[src/rtl/speck_uart_cmd_parser_if.sv]
// Command handshake bundle between the UART command parser and the Speck
// command controller. The parser is the master (it offers commands), and the
// controller is the slave (it accepts them with cmd_ready).
interface speck_uart_cmd_parser_if #(
    parameter int W = 32
);
    logic             cmd_valid;
    logic             cmd_ready;
    logic [1:0]       cmd_op;
    logic [4*W-1:0]   cmd_key;
    logic [2*W-1:0]   cmd_block;

    modport master (
        output cmd_valid,
        output cmd_op,
        output cmd_key,
        output cmd_block,
        input  cmd_ready
    );

    modport slave (
        input  cmd_valid,
        input  cmd_op,
        input  cmd_key,
        input  cmd_block,
        output cmd_ready
    );
endinterface

[src/rtl/speck_uart_cmd_parser.sv]
// Speck UART command parser: frames the received byte stream into KEY ('K'),
// ENC ('E') and DEC ('D') commands with little-endian payloads and offers them
// on a valid/ready handshake. Flags unknown opcodes, stalled frames and bytes
// that arrive while a command is still waiting for the controller.
// Optional build macro SPECK_CMD_LOWERCASE_EN also accepts 'k', 'e' and 'd'.
module speck_uart_cmd_parser #(
    parameter int W             = 32,
    parameter int CLK_FREQ      = 100_000_000,
    parameter int BAUD_RATE     = 115200,
    parameter int TIMEOUT_BYTES = 4
) (
    input  logic                    clk,
    input  logic                    rst_n,
    input  logic [7:0]              rx_data,
    input  logic                    rx_valid,
    speck_uart_cmd_parser_if.master cmd,
    output logic                    busy,
    output logic                    err_unknown,
    output logic                    err_timeout,
    output logic                    err_overrun
);
    localparam int KEY_BYTES = W / 2;
    localparam int BLK_BYTES = W / 4;
    localparam int CNT_W     = $clog2(KEY_BYTES);

    // 64-bit arithmetic: TIMEOUT_BYTES*10*CLK_FREQ overflows 32 bits at defaults.
    localparam longint TO_CYC = (longint'(TIMEOUT_BYTES) * 64'sd10 * longint'(CLK_FREQ))
                                / longint'(BAUD_RATE);
    localparam int TO_W = $clog2(TO_CYC + 1);
    localparam logic [TO_W-1:0] TO_LAST = TO_W'(TO_CYC - 1);

    localparam logic [1:0] OP_KEY = 2'd0;
    localparam logic [1:0] OP_ENC = 2'd1;
    localparam logic [1:0] OP_DEC = 2'd2;

    typedef enum logic [1:0] {
        IDLE    = 2'd0,
        COLLECT = 2'd1,
        HOLD    = 2'd2
    } state_t;

    state_t            state;
    state_t            state_nxt;
    logic [1:0]        op_q;
    logic [1:0]        op_dec;
    logic              op_hit;
    logic [CNT_W-1:0]  cnt_q;
    logic [TO_W-1:0]   to_q;
    logic [4*W-1:0]    key_q;
    logic [2*W-1:0]    block_q;

    logic handshake;
    logic opcode_slot;
    logic take_op;
    logic unknown_hit;
    logic store_byte;
    logic last_byte;
    logic timeout_hit;
    logic overrun_hit;

    // Classify the incoming byte as one of the recognised opcodes.
    always_comb begin
        op_hit = 1'b1;
        op_dec = OP_KEY;
        case (rx_data)
            8'h4B:   op_dec = OP_KEY;
            8'h45:   op_dec = OP_ENC;
            8'h44:   op_dec = OP_DEC;
`ifdef SPECK_CMD_LOWERCASE_EN
            8'h6B:   op_dec = OP_KEY;
            8'h65:   op_dec = OP_ENC;
            8'h64:   op_dec = OP_DEC;
`else
`endif
            default: op_hit = 1'b0;
        endcase
    end

    // Byte-level events; a byte landing on the handshake cycle is read as a fresh opcode.
    always_comb begin
        handshake   = (state == HOLD) && cmd.cmd_ready;
        opcode_slot = rx_valid && ((state == IDLE) || handshake);
        take_op     = opcode_slot && op_hit;
        unknown_hit = opcode_slot && !op_hit;
        store_byte  = (state == COLLECT) && rx_valid;
        last_byte   = (op_q == OP_KEY) ? (cnt_q == CNT_W'(KEY_BYTES - 1))
                                       : (cnt_q == CNT_W'(BLK_BYTES - 1));
        timeout_hit = (state == COLLECT) && !rx_valid && (to_q == TO_LAST);
        overrun_hit = (state == HOLD) && !cmd.cmd_ready && rx_valid;
    end

    // State register.
    always_ff @(posedge clk or negedge rst_n) begin
        if (!rst_n) begin
            state <= IDLE;
        end else begin
            state <= state_nxt;
        end
    end

    // Next-state logic.
    always_comb begin
        state_nxt = state;
        case (state)
            IDLE:    if (take_op) state_nxt = COLLECT;
            COLLECT: begin
                if (store_byte && last_byte) state_nxt = HOLD;
                else if (timeout_hit)        state_nxt = IDLE;
            end
            HOLD:    if (handshake) state_nxt = take_op ? COLLECT : IDLE;
            default: state_nxt = IDLE;
        endcase
    end

    // Outputs follow the state and the held command registers.
    always_comb begin
        cmd.cmd_valid = (state == HOLD);
        cmd.cmd_op    = op_q;
        cmd.cmd_key   = key_q;
        cmd.cmd_block = block_q;
        busy          = (state != IDLE);
    end

    // Opcode latch, byte counter and little-endian payload assembly.
    always_ff @(posedge clk or negedge rst_n) begin
        if (!rst_n) begin
            op_q    <= OP_KEY;
            cnt_q   <= '0;
            key_q   <= '0;
            block_q <= '0;
        end else if (take_op) begin
            op_q  <= op_dec;
            cnt_q <= '0;
            if (op_dec == OP_KEY) key_q   <= '0;
            else                  block_q <= '0;
        end else if (store_byte) begin
            cnt_q <= cnt_q + 1'b1;
            for (int i = 0; i < KEY_BYTES; i++) begin
                if ((op_q == OP_KEY) && (cnt_q == CNT_W'(i))) key_q[8*i +: 8] <= rx_data;
            end
            for (int i = 0; i < BLK_BYTES; i++) begin
                if ((op_q != OP_KEY) && (cnt_q == CNT_W'(i))) block_q[8*i +: 8] <= rx_data;
            end
        end
    end

    // Inter-byte gap counter; only runs while a frame is being collected.
    always_ff @(posedge clk or negedge rst_n) begin
        if (!rst_n) begin
            to_q <= '0;
        end else if ((state == COLLECT) && !rx_valid && !timeout_hit) begin
            to_q <= to_q + 1'b1;
        end else begin
            to_q <= '0;
        end
    end

    // Single-cycle error pulses, registered one cycle after the offending event.
    always_ff @(posedge clk or negedge rst_n) begin
        if (!rst_n) begin
            err_unknown <= 1'b0;
            err_timeout <= 1'b0;
            err_overrun <= 1'b0;
        end else begin
            err_unknown <= unknown_hit;
            err_timeout <= timeout_hit;
            err_overrun <= overrun_hit;
        end
    end
endmodule

[src/flat_wrapper.sv]
// flat-port wrapper written by rule: the top's interface ports become plain ports
module speck_uart_cmd_parser_flat 
#(
    parameter int W             = 32,
    parameter int CLK_FREQ      = 100_000_000,
    parameter int BAUD_RATE     = 115200,
    parameter int TIMEOUT_BYTES = 4
)
  (clk, rst_n, rx_data, rx_valid, busy, err_unknown, err_timeout, err_overrun, cmd_cmd_valid, cmd_cmd_op, cmd_cmd_key, cmd_cmd_block, cmd_cmd_ready);
  speck_uart_cmd_parser_if #(.W(W)) cmd_i ();
  input  logic clk;
  input  logic rst_n;
  input  logic [7:0] rx_data;
  input  logic rx_valid;
  output logic busy;
  output logic err_unknown;
  output logic err_timeout;
  output logic err_overrun;
  output wire logic [$bits(cmd_i.cmd_valid)-1:0] cmd_cmd_valid;
  output wire logic [$bits(cmd_i.cmd_op)-1:0] cmd_cmd_op;
  output wire logic [$bits(cmd_i.cmd_key)-1:0] cmd_cmd_key;
  output wire logic [$bits(cmd_i.cmd_block)-1:0] cmd_cmd_block;
  input wire logic [$bits(cmd_i.cmd_ready)-1:0] cmd_cmd_ready;
  assign cmd_cmd_valid = cmd_i.cmd_valid;
  assign cmd_cmd_op = cmd_i.cmd_op;
  assign cmd_cmd_key = cmd_i.cmd_key;
  assign cmd_cmd_block = cmd_i.cmd_block;
  assign cmd_i.cmd_ready = cmd_cmd_ready;
  speck_uart_cmd_parser #(.W(W), .CLK_FREQ(CLK_FREQ), .BAUD_RATE(BAUD_RATE), .TIMEOUT_BYTES(TIMEOUT_BYTES)) u_core (.clk(clk), .rst_n(rst_n), .rx_data(rx_data), .rx_valid(rx_valid), .cmd(cmd_i), .busy(busy), .err_unknown(err_unknown), .err_timeout(err_timeout), .err_overrun(err_overrun));
endmodule
[config.mk]
export PLATFORM = asap7
export DESIGN_NAME = speck_uart_cmd_parser_flat
export DESIGN_NICKNAME = d
export VERILOG_FILES = /design/src/rtl/speck_uart_cmd_parser_if.sv /design/src/rtl/speck_uart_cmd_parser.sv /design/src/flat_wrapper.sv
export SDC_FILE = /design/constraint.sdc
export NUM_CORES = 1
export LEC_CHECK = 0
export BUFFER_PORTS_ARGS = -buffer_cell BUFx3_ASAP7_75t_R
export CORE_UTILIZATION = 35
export CORNER = BC
export DETAILED_ROUTE_END_ITERATION = 8
export PLACE_DENSITY = 0.6
export SYNTH_ARGS = -nofsm -noshare
export SYNTH_HDL_FRONTEND = slang
export SYNTH_SLANG_ARGS = --single-unit
[constraint.sdc]
# times in ps, capacitances in fF
create_clock -name clk -period 470 [get_ports clk]
set_input_delay 47 -clock clk [delete_from_list [all_inputs] [get_ports clk]]
set_output_delay 47 -clock clk [all_outputs]
set_load 3 [all_outputs]
After elaboration in Yosys (flattened, before gate mapping)
Index checks and enable logic that the tools add are counted.
{ "op_classes": {"n_mux": 42, "n_eq_ne": 26, "reduce_logical": 97, "add_sub_neg": 2} }
{ "op_table": {"columns": ["cell", "count"], "rows": [
  ["128-bit 2-to-1 mux", 3],
  ["64-bit 2-to-1 mux", 3],
  ["8-bit 2-to-1 mux", 24],
  ["3-bit AND reduction", 25],
  ["2-bit nonzero test", 27],
  ["1-bit logical AND", 35],
  ["4-bit equality test, second input constant", 8],
  ["8-bit by 7-bit equality test with 1-bit output, second input constant", 3],
  ["16-bit by 1-bit adder with 16-bit output, second input constant", 1],
  ["16-bit equality test, second input constant", 1],
  ["4-bit by 3-bit equality test with 1-bit output, second input constant", 4],
  ["16-bit 2-to-1 mux", 1],
  ["4-bit by 2-bit equality test with 1-bit output, second input constant", 2],
  ["2-bit 2-to-1 mux", 4],
  ["4-bit 2-to-1 mux", 2],
  ["2-bit logical NOT", 3],
  ["2-bit case mux with 3 select lines", 1],
  ["4-bit by 1-bit adder with 4-bit output, second input constant", 1],
  ["4-bit by 1-bit equality test with 1-bit output, second input constant", 1],
  ["1-bit logical NOT", 4],
  ["4-bit logical NOT", 1],
  ["2-bit by 1-bit inequality test with 1-bit output, second input constant", 2],
  ["2-bit inequality test, second input constant", 2],
  ["2-bit case mux with 2 select lines", 1],
  ["6 further kinds", 8]
]} }
{ "totals": {"out_inout_bits": 199, "in_bits": 12, "word_cells": 198, "ff_bits": 219} }

Logic depth before layout (Yosys ltp)
Gate-level depths: netlist of the first run.
{ "logic_depth": {"ltp_word": 8, "depth_mapped": 9, "mapped_depth_nobuf": 5} }

Worst setup path after synthesis of the first run
No wires, ideal clock.
{ "synth_path": {"kind": "register -> register", "start": "reg u_core.to_q[0]", "end": "reg u_core.to_q[14]", "t_required_ps": 455.4, "path_buffers": 0, "setup_ps": 14.6, "path_stages_with_launch": 6, "slack_ps": 244.1, "period_less_slack_ps": 225.9, "arrival_time_ps": 211.3, "path_cell_list": "DFFASRHQNx1 > OR5x1 > OR4x1 > OR4x1 > XOR2x2 > AND2x2"} }
{ "synth_between": {"elab_chain_cells": 5, "word_cells_on_any_way": 6, "cone_classes": "1 x add/sub; 1 x eq/ne; 1 x mux; 3 x reduce/logical"} }
{ "synth_rtl": {"columns": ["item", "line", "rtl"], "rows": [
  ["start, declared", "speck_uart_cmd_parser.sv:48", "logic [TO_W-1:0] to_q;"],
  ["start signal, assigned", "speck_uart_cmd_parser.sv:152", "to_q <= to_q + 1'b1;"],
  ["branches (longest 4 deep; another with 16-bit by 1-bit adder with 16-bit output)", null, null],
  ["16-bit 2-to-1 mux (*)", "speck_uart_cmd_parser.sv:151", "end else if ((state == COLLECT) && !rx_valid && !timeout_hit) begin"]
]} }
Every way passes the cells marked *.
A chain may end at the register's enable or synchronous reset.

Worst setup path after layout of the first run
{ "layout_path": {"start": "reg u_core.state[1]", "end": "reg u_core.key_q[54], in the netlist u_core.cmd.cmd_key[54]"} }
{ "layout_between": {"elab_chain_cells": 7, "word_cells_on_any_way": 13, "cone_classes": "3 x eq/ne; 1 x mux; 9 x reduce/logical"} }
{ "layout_rtl": {"columns": ["item", "line", "rtl"], "rows": [
  ["start, declared", "speck_uart_cmd_parser.sv:42", "state_t state;"],
  ["start signal, assigned", "speck_uart_cmd_parser.sv:97", "state <= state_nxt;"],
  ["2-bit equality test", "speck_uart_cmd_parser.sv:81", "handshake = (state == HOLD) && cmd.cmd_ready;"],
  ["1-bit logical AND", "speck_uart_cmd_parser.sv:81", null],
  ["1-bit logical OR", "speck_uart_cmd_parser.sv:82", "opcode_slot = rx_valid && ((state == IDLE) || handshake);"],
  ["1-bit logical AND", "speck_uart_cmd_parser.sv:82", null],
  ["1-bit logical AND", "speck_uart_cmd_parser.sv:83", "take_op = opcode_slot && op_hit;"],
  ["2-bit inequality test (no line) / 2-bit nonzero test (equally long branches)", null, null],
  ["3-bit AND reduction (no line)", null, null],
  ["end signal, assigned by index", "speck_uart_cmd_parser.sv:139", "if ((op_q == OP_KEY) && (cnt_q == CNT_W'(i))) key_q[8*i +: 8] <= rx_data;"],
  ["end, declared", "speck_uart_cmd_parser.sv:49", "logic [4*W-1:0] key_q;"]
]} }
Several ways; a longest one is shown, not always the timed one.

==> impl_metrics.csv, run 1 <==
group,metric,value,unit
status,status,"complete, no violations",
timing,setup_viol,0,
grt,track_usage,0.08501,
timing,tns,0,ps
worst_setup_path,worst_ep_arrival_time,344,ps
worst_hold_path,whs_path_depth,5,
synth,ys_warn_count,1,
route,totalWireLength,3690,um
clock_tree,cts_tree,"done",
grt,grt_max_degree,65,
floorplanning,fp.dieH,22.77,um
placed_design,gp_congestion,0.5536,
timing,relSlewSlack,0.5657,
synth,synth_cells,1041,
final_layout,fin_cells,1615,
timing,worst_slew_pin_slew,139.0,ps
power_and_ir_drop,peakVddDrop,4942,uV
worst_setup_path,crit_type,"reg2reg",
clock_tree,clk_latency,76,ps
job,drv_cap,0,
floorplanning,die-area,518.6,um2
final_layout,area_growth,22.45,%
route,vias_per_cell,6.621,
synth,synth_area_leader_cell,"DFFASRHQNx1",
timing,final.setup_skew,7.514,ps
route,first_iter_violations,303,
synth,async_reset_ff_frac,1.000,
floorplanning,io_pins,211,
clock_tree,cts_num_sinks,219,
grt,gr-total-overflow,0,
placed_design,pre_cts_ws,194.5,ps
synth,ys_types,36,
clock_tree,cts-buffers-inserted,26,
route,drc_errors,0,
synth,synth_area,151.0,um2
synth,synth_area_leaders,"DFFASRHQNx1 55%, AO21x1 8.3%, INVx1 6.3%, NOR2x1 4.8%, OA21x2 3.7%",
worst_setup_path,cp.required,532,ps
placed_design,hpwl,2576,um
clock_tree,clk_pin_slew,13,ps
timing,rsz0062_at_grt,"false",
timing,post-route-period-util,0.6010,
worst_setup_path,reg2reg_from,"u_core.state[1]",
synth,synth-seq-area-share,0.5497,
synth,synth_area_per_cell,0.1451,um2
timing,timing.fmax,3540,MHz
final_layout,multi_input_area,51.29,um2
worst_setup_path,r2r-end,"u_core.cmd.cmd_key[54]",
floorplanning,fp.dieW,22.77,um
final_layout,nFillCells,2169,
power_and_ir_drop,power.density,16370,mW/mm2
worst_setup_path,end_kind,"flip-flop",
grt,grt_pass1_vias,9586,
clock_tree,cts_buffer_depth,3,
timing,drv_slew,0,
timing,setup_ws,187.5,ps
route,antenna_left,0,
route,via_count,10690,
final_layout,seqCellArea,83.02,um2
route,first_pass_iters,4,
floorplanning,initial_core_util,0.3550,
timing,final-hold-violation-count,0,
synth,synth_top_area_share,0.5497,
worst_hold_path,hold_path.class,"in2reg",
final_layout,antenna_cells,0,
power_and_ir_drop,p_leak,94.27,nW
floorplanning,num_rows,76,
clock_tree,clock-root-buffer,"BUFx4",
worst_setup_path,r2r_setup_slack,188,ps
floorplanning,design.core.area,425.5,um2
placed_design,dp_cells,1559,
worst_hold_path,min_from,"cmd_cmd_ready",
synth,ys_ff_latch,219,
route,routedWlPerCell,2.285,um
worst_setup_path,start_kind,"flip-flop",
timing,fin_crit,282.5,ps
final_layout,fin_nets,1458,
clock_tree,htreeDepth,1,
grt,grt_pass1_wl,5519,um
synth,synth_ff_type,"DFFASRHQNx1",
worst_setup_path,r2r_cells,5,
final_layout,final_layout_size_suffix_gt1_frac,0.3021,
worst_hold_path,min_to,"u_core.state[1]",
worst_setup_path,cp_max_fo,41,
placed_design,io_buffers,210,
[through the flow]
step,hold WS (ps),power (mW),utilization,cell area (um2)
after global placement,46.52,2.395,0.4157,176.9
after floorplan,30.10,1.943,-,160.6
final,5.476,3.028,0.4347,184.9
after global routing,1.504,3.134,0.4347,184.9
after detailed placement,46.77,2.402,0.4157,176.9
after CTS,1.182,3.049,0.4345,184.9
[placed cells by master (no fill, tap or decap), types with 13 or more instances in the layout]
cell type and n:
AND3x1 45, AND2x2 54, INVx1 217, AO32x1 13, OAI21x1 17, NOR2x1 83
NAND2x1 21, BUFx8 30, BUFx3 210, AO21x2 30, BUFx2 18, DFFASRHQNx1 219
AO21x1 144, OA21x2 55, TIEHIx1 219
[power by group]
group / internal, mW / switching [mW]
registers: 0.970 / 0.144
logic: 0.633 / 0.634
clock network: 0.393 / 0.254
[state kept, by name, indices dropped and copies added, names as in the netlist]
| name | flops |
|---|---|
| u_core.err_overrun | 1 |
| u_core.state | 2 |
| u_core.cnt_q | 4 |
| u_core.err_unknown | 1 |
| u_core.cmd.cmd_op | 2 |
| u_core.to_q | 16 |
| u_core.cmd.cmd_block | 64 |
| u_core.cmd.cmd_key | 128 |
| u_core.err_timeout | 1 |
[Yosys cell counts (all sizes together), types with 12 or more instances]
library cell and number:
OAI21 17, AO21 174, NOR2 83, AND3 46
INV 222, DFFASRHQN 219, BUF 65, NAND2 23
AND4 12, AO32 13, AND2 57, OA21 55
[cells by family after synthesis]
logic type / after synthesis / synth area share
buffers and inverters: 287 / 0.1104
AO/OA/AOI/OAI: 279 / 0.1824
AND/OR/NAND/NOR: 249 / 0.1509
flip-flops: 219 / 0.5497
XOR/XNOR: 6 / 0.006371
other: 1 / 0.0002896
[critical path, stage by stage, from the launching register on]
cell	delay, ps
DFFASRHQNx1	64
OA211x2	31
AND4x2	52
NAND2x2	48
NAND2x2	37
AO21x2	22
[cell type report]
class | count | share of cell area
Clock inverter | 1 | 0.0003942
Inverter | 222 | 0.05290
Timing Repair Buffer | 224 | 0.1058
Clock buffer | 44 | 0.03894
Sequential cell | 219 | 0.4489
Tap cell | 152 | 0.02397
Multi-Input combinational cell | 534 | 0.2773
Tie cell | 219 | 0.05179
[repair_timing]
action / CTS / global route
endpoints found under the hold margin: 90 / 2
gates resized for setup: 0 / 0
hold buffers: 10 / 1
setup buffers: 0 / 0
[per-layer routing]
| layer | vias up | wire length (um) | track usage |
|---|---|---|---|
| M7 | - | 0 | 0 |
| M6 | 0 | 0 | 0 |
| M5 | 0 | 135 | 0.02201 |
| M4 | 147 | 397 | 0.02695 |
| M3 | 693 | 1693 | 0.1618 |
| M2 | 5974 | 1464 | 0.2083 |
| M1 | 3879 | - | - |
[worst max path at each step]
| stage | to | slack, ps | from | cells past startpoint |
|---|---|---|---|---|
| after floorplan | u_core.to_q[14] | 244 | u_core.to_q[0] | 5 |
| after global placement | u_core.cmd.cmd_key[48] | 196 | rx_data[5] | 6 |
| after detailed placement | u_core.cmd.cmd_key[54] | 195 | rx_data[4] | 6 |
| after CTS | u_core.cmd.cmd_key[54] | 194 | u_core.state[1] | 5 |
| after global routing | u_core.cmd.cmd_key[54] | 179 | u_core.state[1] | 5 |
| final | u_core.cmd.cmd_key[54] | 188 | u_core.state[1] | 5 |
(Power assumes the default switching activity.)
==> run 2, diff against run 1 <==
--- a/config.mk
+++ b/config.mk
@@ -5,11 +5,12 @@
 export SDC_FILE = /design/constraint.sdc
 export NUM_CORES = 1
 export LEC_CHECK = 0
+export ABC_AREA = 1
 export BUFFER_PORTS_ARGS = -buffer_cell BUFx3_ASAP7_75t_R
 export CORE_UTILIZATION = 35
 export CORNER = BC
 export DETAILED_ROUTE_END_ITERATION = 8
-export PLACE_DENSITY = 0.6
+export PLACE_DENSITY = 0.59
 export SYNTH_ARGS = -nofsm -noshare
 export SYNTH_HDL_FRONTEND = slang
 export SYNTH_SLANG_ARGS = --single-unit
==> constraint.sdc (replaced) <==
# times in ps, capacitances in fF
create_clock -name clk -period 270 [get_ports clk]
set_input_delay 27 -clock clk [delete_from_list [all_inputs] [get_ports clk]]
set_output_delay 27 -clock clk [all_outputs]
set_load 3 [all_outputs]
==> run 2 against run 1 <==
First-iteration DRC count decreased by 22%; sequential power increased by 25%; non-clock buffer count increased by 36; count of clock-buffer cells in the layout decreased by 23; register-to-register slack got worse by 180 ps; clock skew decreased by 1.5 ps; sequential share of layout area decreased by 5.2 points; critical path depth increased by 3; setup slack got worse by 180 ps; final cell count increased by 10%; total power increased by 25%; design area increased by 13%; critical path type unchanged; largest cell class unchanged.
==> impl_metrics.csv, run 2 <==
group,metric,value,unit
timing,drv_slew,0,
synth,synth_cells,1163,
synth,synth_top_area_share,0.4825,
route,first_pass_iters,3,
timing,final.setup_skew,6.020,ps
route,first_iter_violations,237,
final_layout,final_layout_size_suffix_gt1_frac,0.2641,
final_layout,largest_register_ffs,128,
synth,synth_area_leaders,"DFFASRHQNx1 48%, NOR2x1 6.9%, NAND3x1 6.9%, OAI21x1 6.8%, NAND2x2 6.8%",
synth,synth_area_leader_cell,"DFFASRHQNx1",
placed_design,dp_cells,1738,
floorplanning,initial_core_util,0.3553,
clock_tree,htreeDepth,1,
worst_setup_path,end_kind,"flip-flop",
route,totalWireLength,3910,um
floorplanning,fp.dieW,24.17,um
clock_tree,cts_buffer_depth,3,
final_layout,antenna_cells,0,
timing,post-route-period-util,0.9647,
power_and_ir_drop,fin_total_pwr,3.781,mW
clock_tree,cts_resized,0,
worst_setup_path,worst_ep_arrival_time,307,ps
route,vias_per_cell,6.372,
floorplanning,io_pins,211,
clock_tree,clock-root-buffer,"BUFx8",
grt,grt_max_degree,45,
worst_setup_path,crit_type,"reg2reg",
final_layout,fin_cells,1779,
timing,rsz0062_at_grt,"false",
synth,synth.most_common_cell,"INVx1",
final_layout,fin_nets,1621,
worst_hold_path,hold_path.class,"in2reg",
placed_design,hpwl,2875,um
timing,fin_crit,260.5,ps
worst_setup_path,start_kind,"flip-flop",
timing,fin_hold_ws,4.909,ps
timing,setup_viol,0,
clock_tree,cts_tree,"done",
final_layout,layout_common_cells,"233 x INVx1, 232 x BUFx3, 219 x DFFASRHQNx1, 219 x TIEHIx1, 136 x NOR2x1",
clock_tree,clk_latency,64,ps
route,routedWlPerCell,2.198,um
synth,synth_area_per_cell,0.1479,um2
timing,worst_slew_pin_slew,115.7,ps
placed_design,place_area,202.3,um2
placed_design,pre_cts_ws,18.24,ps
synth,ys_warn_count,1,
placed_design,gp_congestion,0.5555,
synth,ys_ff_latch,219,
final_layout,fin_util,0.4320,
worst_setup_path,cp.required,317,ps
final_layout,layout_commonest_cell,"INVx1",
power_and_ir_drop,p_leak,113.1,nW
final_layout,area_growth,21.57,%
status,status,"complete, no violations",
timing,tns,0,ps
synth,synth_ff_type,"DFFASRHQNx1",
timing,timing.fmax,3839,MHz
floorplanning,fp.dieH,24.17,um
synth,synth-seq-area-share,0.4825,
grt,grt_pass1_wl,6032,um
floorplanning,design.core.area,484.2,um2
timing,setup_ws,9.523,ps
floorplanning,die-area,584.2,um2
clock_tree,cts_num_sinks,219,
placed_design,io_buffers,210,
timing,final-hold-violation-count,0,
timing,relSlewSlack,0.6385,
clock_tree,clk_pin_slew,13,ps
power_and_ir_drop,power.density,18080,mW/mm2
floorplanning,num_rows,81,
job,drv_cap,0,
final_layout,final_cell_area,209.2,um2
grt,track_usage,0.08071,
clock_tree,cts-buffers-inserted,14,
power_and_ir_drop,peakVddDrop,7381,uV
synth,synth_area,172.1,um2
route,via_count,11340,
grt,grt_pass1_vias,10470,
synth,synthTopCellsByCount,"233 x INVx1, 219 x DFFASRHQNx1, 136 x NOR2x1, 101 x OAI21x1, 98 x AO21x1",
clock_tree,cts_setup_buffers,0,
route,drc_errors,0,
synth,ys_types,31,
synth,async_reset_ff_frac,1.000,
grt,gr-total-overflow,0,
worst_setup_path,cp_max_fo,22,
route,antenna_left,0,
[run 2: routing by layer]
| layer | routed length, um | vias up | part of all wire | GRT usage |
|---|---|---|---|---|
| M6 | 0 | 0 | 0 | 0 |
| M2 | 1585 | 6443 | 0.41 | 0.1976 |
| M4 | 262 | 151 | 0.067 | 0.01556 |
| M3 | 1928 | 551 | 0.49 | 0.1652 |
| M7 | 0 | - | 0 | 0 |
| M1 | - | 4190 | - | - |
| M5 | 133 | 0 | 0.034 | 0.01603 |
[run 2: area by class of cell]
type                       instances  area [um2]
inverter                         254       11.94
clock buffer                      21       5.176
fill                            2495       275.0
tap                              162       4.724
timing repair buffer             260       23.09
sequential                       219       83.02
tie                              219       9.579
clock inverter                     3      0.4957
multi-input combinational        641       71.14
[run 2: worst paths after layout]
path	startpoint	cells after the start	endpoint	slack [ps]
max in group asynchronous	rst_n	4	u_core.to_q[8]	190
min in group asynchronous	rst_n	3	u_core.cmd.cmd_key[23]	6
hold / removal	rx_data[5]	4	u_core.cmd.cmd_key[13]	5
setup reg to reg	u_core.state[0]	8	u_core.cmd.cmd_key[66]	10
setup / recovery	u_core.state[0]	8	u_core.cmd.cmd_key[66]	10
hold reg to reg	u_core.cmd.cmd_key[127]	1	u_core.cmd.cmd_key[127]	38
[run 2: timing repair]
item	4_1_cts	5_1_grt
endpoints found under the hold margin	81	0
hold buffers	17	0
setup endpoints to repair	0	0
[run 2: critical path, cell delays in order (launching register included)]
cell and delay (ps):
DFFASRHQNx1 57, AND2x2 25, AND2x2 19, INVx1 16, NOR2x2 20, AOI21x1 35
BUFx6f 34, NAND3x1 16, NAND2x2 10
[run 2: power breakdown]
part	switching [mW]	leakage, nW	internal (mW)	total [mW]
Sequential	0.151	24.2	1.24	1.39
Clock	0.450	5.25	0.534	0.984
Combinational	0.811	83.7	0.593	1.40
Total	1.41	113	2.37	3.78
[run 2: kinds of logic after synthesis]
| group | after synthesis | synth area share |
|---|---|---|
| DFF | 219 | 0.4825 |
| AOI/OAI and AO/OA | 211 | 0.1261 |
| buffers and inverters | 302 | 0.1038 |
| and+or+nand+nor | 420 | 0.2780 |
| other | 1 | 0.0002542 |
| xor gates and xnor gates | 10 | 0.009321 |
==> run 3, diff against run 2 <==
--- a/config.mk
+++ b/config.mk
@@ -7,10 +7,10 @@
 export LEC_CHECK = 0
 export ABC_AREA = 1
 export BUFFER_PORTS_ARGS = -buffer_cell BUFx3_ASAP7_75t_R
-export CORE_UTILIZATION = 35
+export CORE_UTILIZATION = 38
 export CORNER = BC
 export DETAILED_ROUTE_END_ITERATION = 8
-export PLACE_DENSITY = 0.59
+export PLACE_DENSITY = 0.63
 export SYNTH_ARGS = -nofsm -noshare
 export SYNTH_HDL_FRONTEND = slang
 export SYNTH_SLANG_ARGS = --single-unit
==> run 3 against run 2 <==
Clock skew fell by 1.4 ps; setup slack got worse by 3.5 ps; critical path type unchanged; first-iteration DRC count fell by 0.42%; sequential share of layout area fell by 0.36 points; largest cell class unchanged; largest power group unchanged.
==> impl_metrics.csv, run 3 (same netlist as run 2, synthesis figures left out) <==
group,metric,value,unit
floorplanning,fp.dieH,23.28,um
worst_setup_path,start_kind,"flip-flop",
worst_setup_path,crit_path_top_delay_cell,"DFFASRHQNx1",
grt,grt_pass1_wl,6077,um
clock_tree,clk_pin_slew,12,ps
final_layout,fin_nets,1646,
floorplanning,io_pins,211,
grt,grtUsagem4,0.02466,
placed_design,io_buffers,210,
clock_tree,cts-buffers-inserted,27,
floorplanning,die-area,541.9,um2
timing,post-route-period-util,0.9779,
clock_tree,cts_setup_buffers,0,
route,routedWlPerCell,2.209,um
worst_hold_path,hold_path.class,"in2async",
timing,tns,0,ps
final_layout,final_cell_area,211.1,um2
floorplanning,design.core.area,446.9,um2
power_and_ir_drop,p_leak,114.6,nW
clock_tree,clock-root-buffer,"BUFx4",
worst_setup_path,crit_path_max_incr_delay,57,ps
route,antenna_left,0,
timing,rsz0062_at_grt,"false",
job,drv_cap,0,
worst_setup_path,path_buf_inv,3,
clock_tree,cts_buffer_depth,3,
final_layout,seqCellArea,83.02,um2
clock_tree,cts_num_sinks,219,
final_layout,layout_common_cells,"233 x INVx1, 229 x BUFx3, 219 x DFFASRHQNx1, 219 x TIEHIx1, 136 x NOR2x1",
power_and_ir_drop,power.density,18360,mW/mm2
final_layout,layout_commonest_cell,"INVx1",
power_and_ir_drop,peakVddDrop,7934,uV
worst_setup_path,cp_max_fo,39,
floorplanning,fp.dieW,23.28,um
grt,grt_max_degree,42,
clock_tree,ctsHoldBuffers,30,
floorplanning,initial_core_util,0.3850,
grt,gr-usage-m2,0.2062,
power_and_ir_drop,fin_total_pwr,3.876,mW
worst_setup_path,crit_type,"reg2reg",
final_layout,antenna_cells,0,
worst_setup_path,crit_family,"buffers and inverters",
final_layout,final_layout_size_suffix_gt1_frac,0.2788,
route,via_count,11530,
status,status,"complete, no violations",
grt,use_m3,0.1866,
grt,track_usage,0.08918,
timing,final.setup_skew,4.670,ps
placed_design,dp_cells,1731,
clock_tree,cts_resized,0,
grt,gr-total-overflow,0,
grt,grt_pass1_vias,10780,
worst_setup_path,worst_ep_arrival_time,322,ps
route,vias_per_cell,6.385,
route,totalWireLength,3989,um
timing,timing.fmax,3788,MHz
route,first_iter_violations,236,
clock_tree,cts_tree,"done",
route,first_pass_iters,4,
timing,fin_crit,264.0,ps
final_layout,fin_util,0.4723,
placed_design,gp_congestion,0.5542,
timing,setup_viol,0,
timing,drv_slew,0,
clock_tree,htreeDepth,1,
final_layout,multi_input_area,71.14,um2
grt,busiest_layer,"M2",
worst_setup_path,cp.required,328,ps
worst_setup_path,crit_chain,"AND2x2, AND2x2, INVx1, AOI21x1, BUFx6f, OAI21x1, BUFx6f, OAI21x1, NAND2x2",
timing,relSlewSlack,0.4463,
placed_design,place_area,202.1,um2
floorplanning,num_rows,78,
final_layout,fin_cells,1806,
final_layout,largest_register_ffs,128,
timing,final-hold-violation-count,0,
clock_tree,clk_latency,74,ps
final_layout,area_growth,22.68,%
route,drc_errors,0,
final_layout,nFillCells,2324,
placed_design,hpwl,2845,um
timing,worst_slew_pin_slew,177.2,ps
worst_setup_path,end_kind,"flip-flop",
run 3: cell types whose count changed in the layout (fill, tap and decap cells not counted), moves of 2 or more:
cell,delta
BUFx6f,+2
BUFx12,+3
BUFx4,+3
BUFx16f,-12
BUFx8,+22
BUFx2,+19
BUFx3,-3
run 3: worst paths after layout:
kind / startpoint / slack [ps] / to / depth (start not counted)
max reg2reg: u_core.state[0] / 6 / u_core.cmd.cmd_key[88] / 9
min in group clk: rx_valid / 7 / u_core.to_q[10] / 5
max: u_core.state[0] / 6 / u_core.cmd.cmd_key[88] / 9
max in group asynchronous: rst_n / 194 / u_core.cmd.cmd_block[15] / 4
min reg2reg: u_core.cmd.cmd_key[125] / 38 / u_core.cmd.cmd_key[125] / 1
min: rst_n / 4 / u_core.cmd.cmd_block[5] / 4
run 3: tightest hold or removal path, stage by stage:
cell,delay [ps]
BUFx2,10
BUFx2,12
BUFx4,24
BUFx6f,22
run 3: routing by layer:
layer / wire [um] / part of all wire / vias to the layer above
M7: 0 / 0 / -
M6: 0 / 0 / 0
M5: 141 / 0.035 / 0
M4: 328 / 0.082 / 158
M3: 2011 / 0.50 / 659
M2: 1507 / 0.38 / 6467
M1: - / - / 4248
run 3: stage by stage:
| step | hold WS [ps] | worst slack (ps) |
|---|---|---|
| 3_5_place_dp | 38.27 | 16.60 |
| 2_1_floorplan | 10.10 | 38.04 |
| 5_1_grt | 1.938 | 0.04416 |
| 6_report | 4.436 | 5.980 |
| 4_1_cts | 2.444 | 12.40 |
| 3_3_place_gp | 38.03 | 20.80 |
run 3: final cells by class:
type / count / area share
clock buffer: 43 / 0.03136
clock inverter: 2 / 0.0008288
inverter: 254 / 0.05657
multi-input combinational: 641 / 0.3370
sequential: 219 / 0.3933
tap: 156 / 0.02155
tie: 219 / 0.04538
timing repair buffer: 272 / 0.1140
run 3: power by group:
group / switching (mW) / total (mW) / internal (mW) / leakage, nW
Combinational: 0.816 / 1.41 / 0.598 / 84.7
Clock: 0.442 / 1.07 / 0.624 / 5.77
Sequential: 0.152 / 1.40 / 1.24 / 24.2
Total: 1.41 / 3.88 / 2.46 / 115
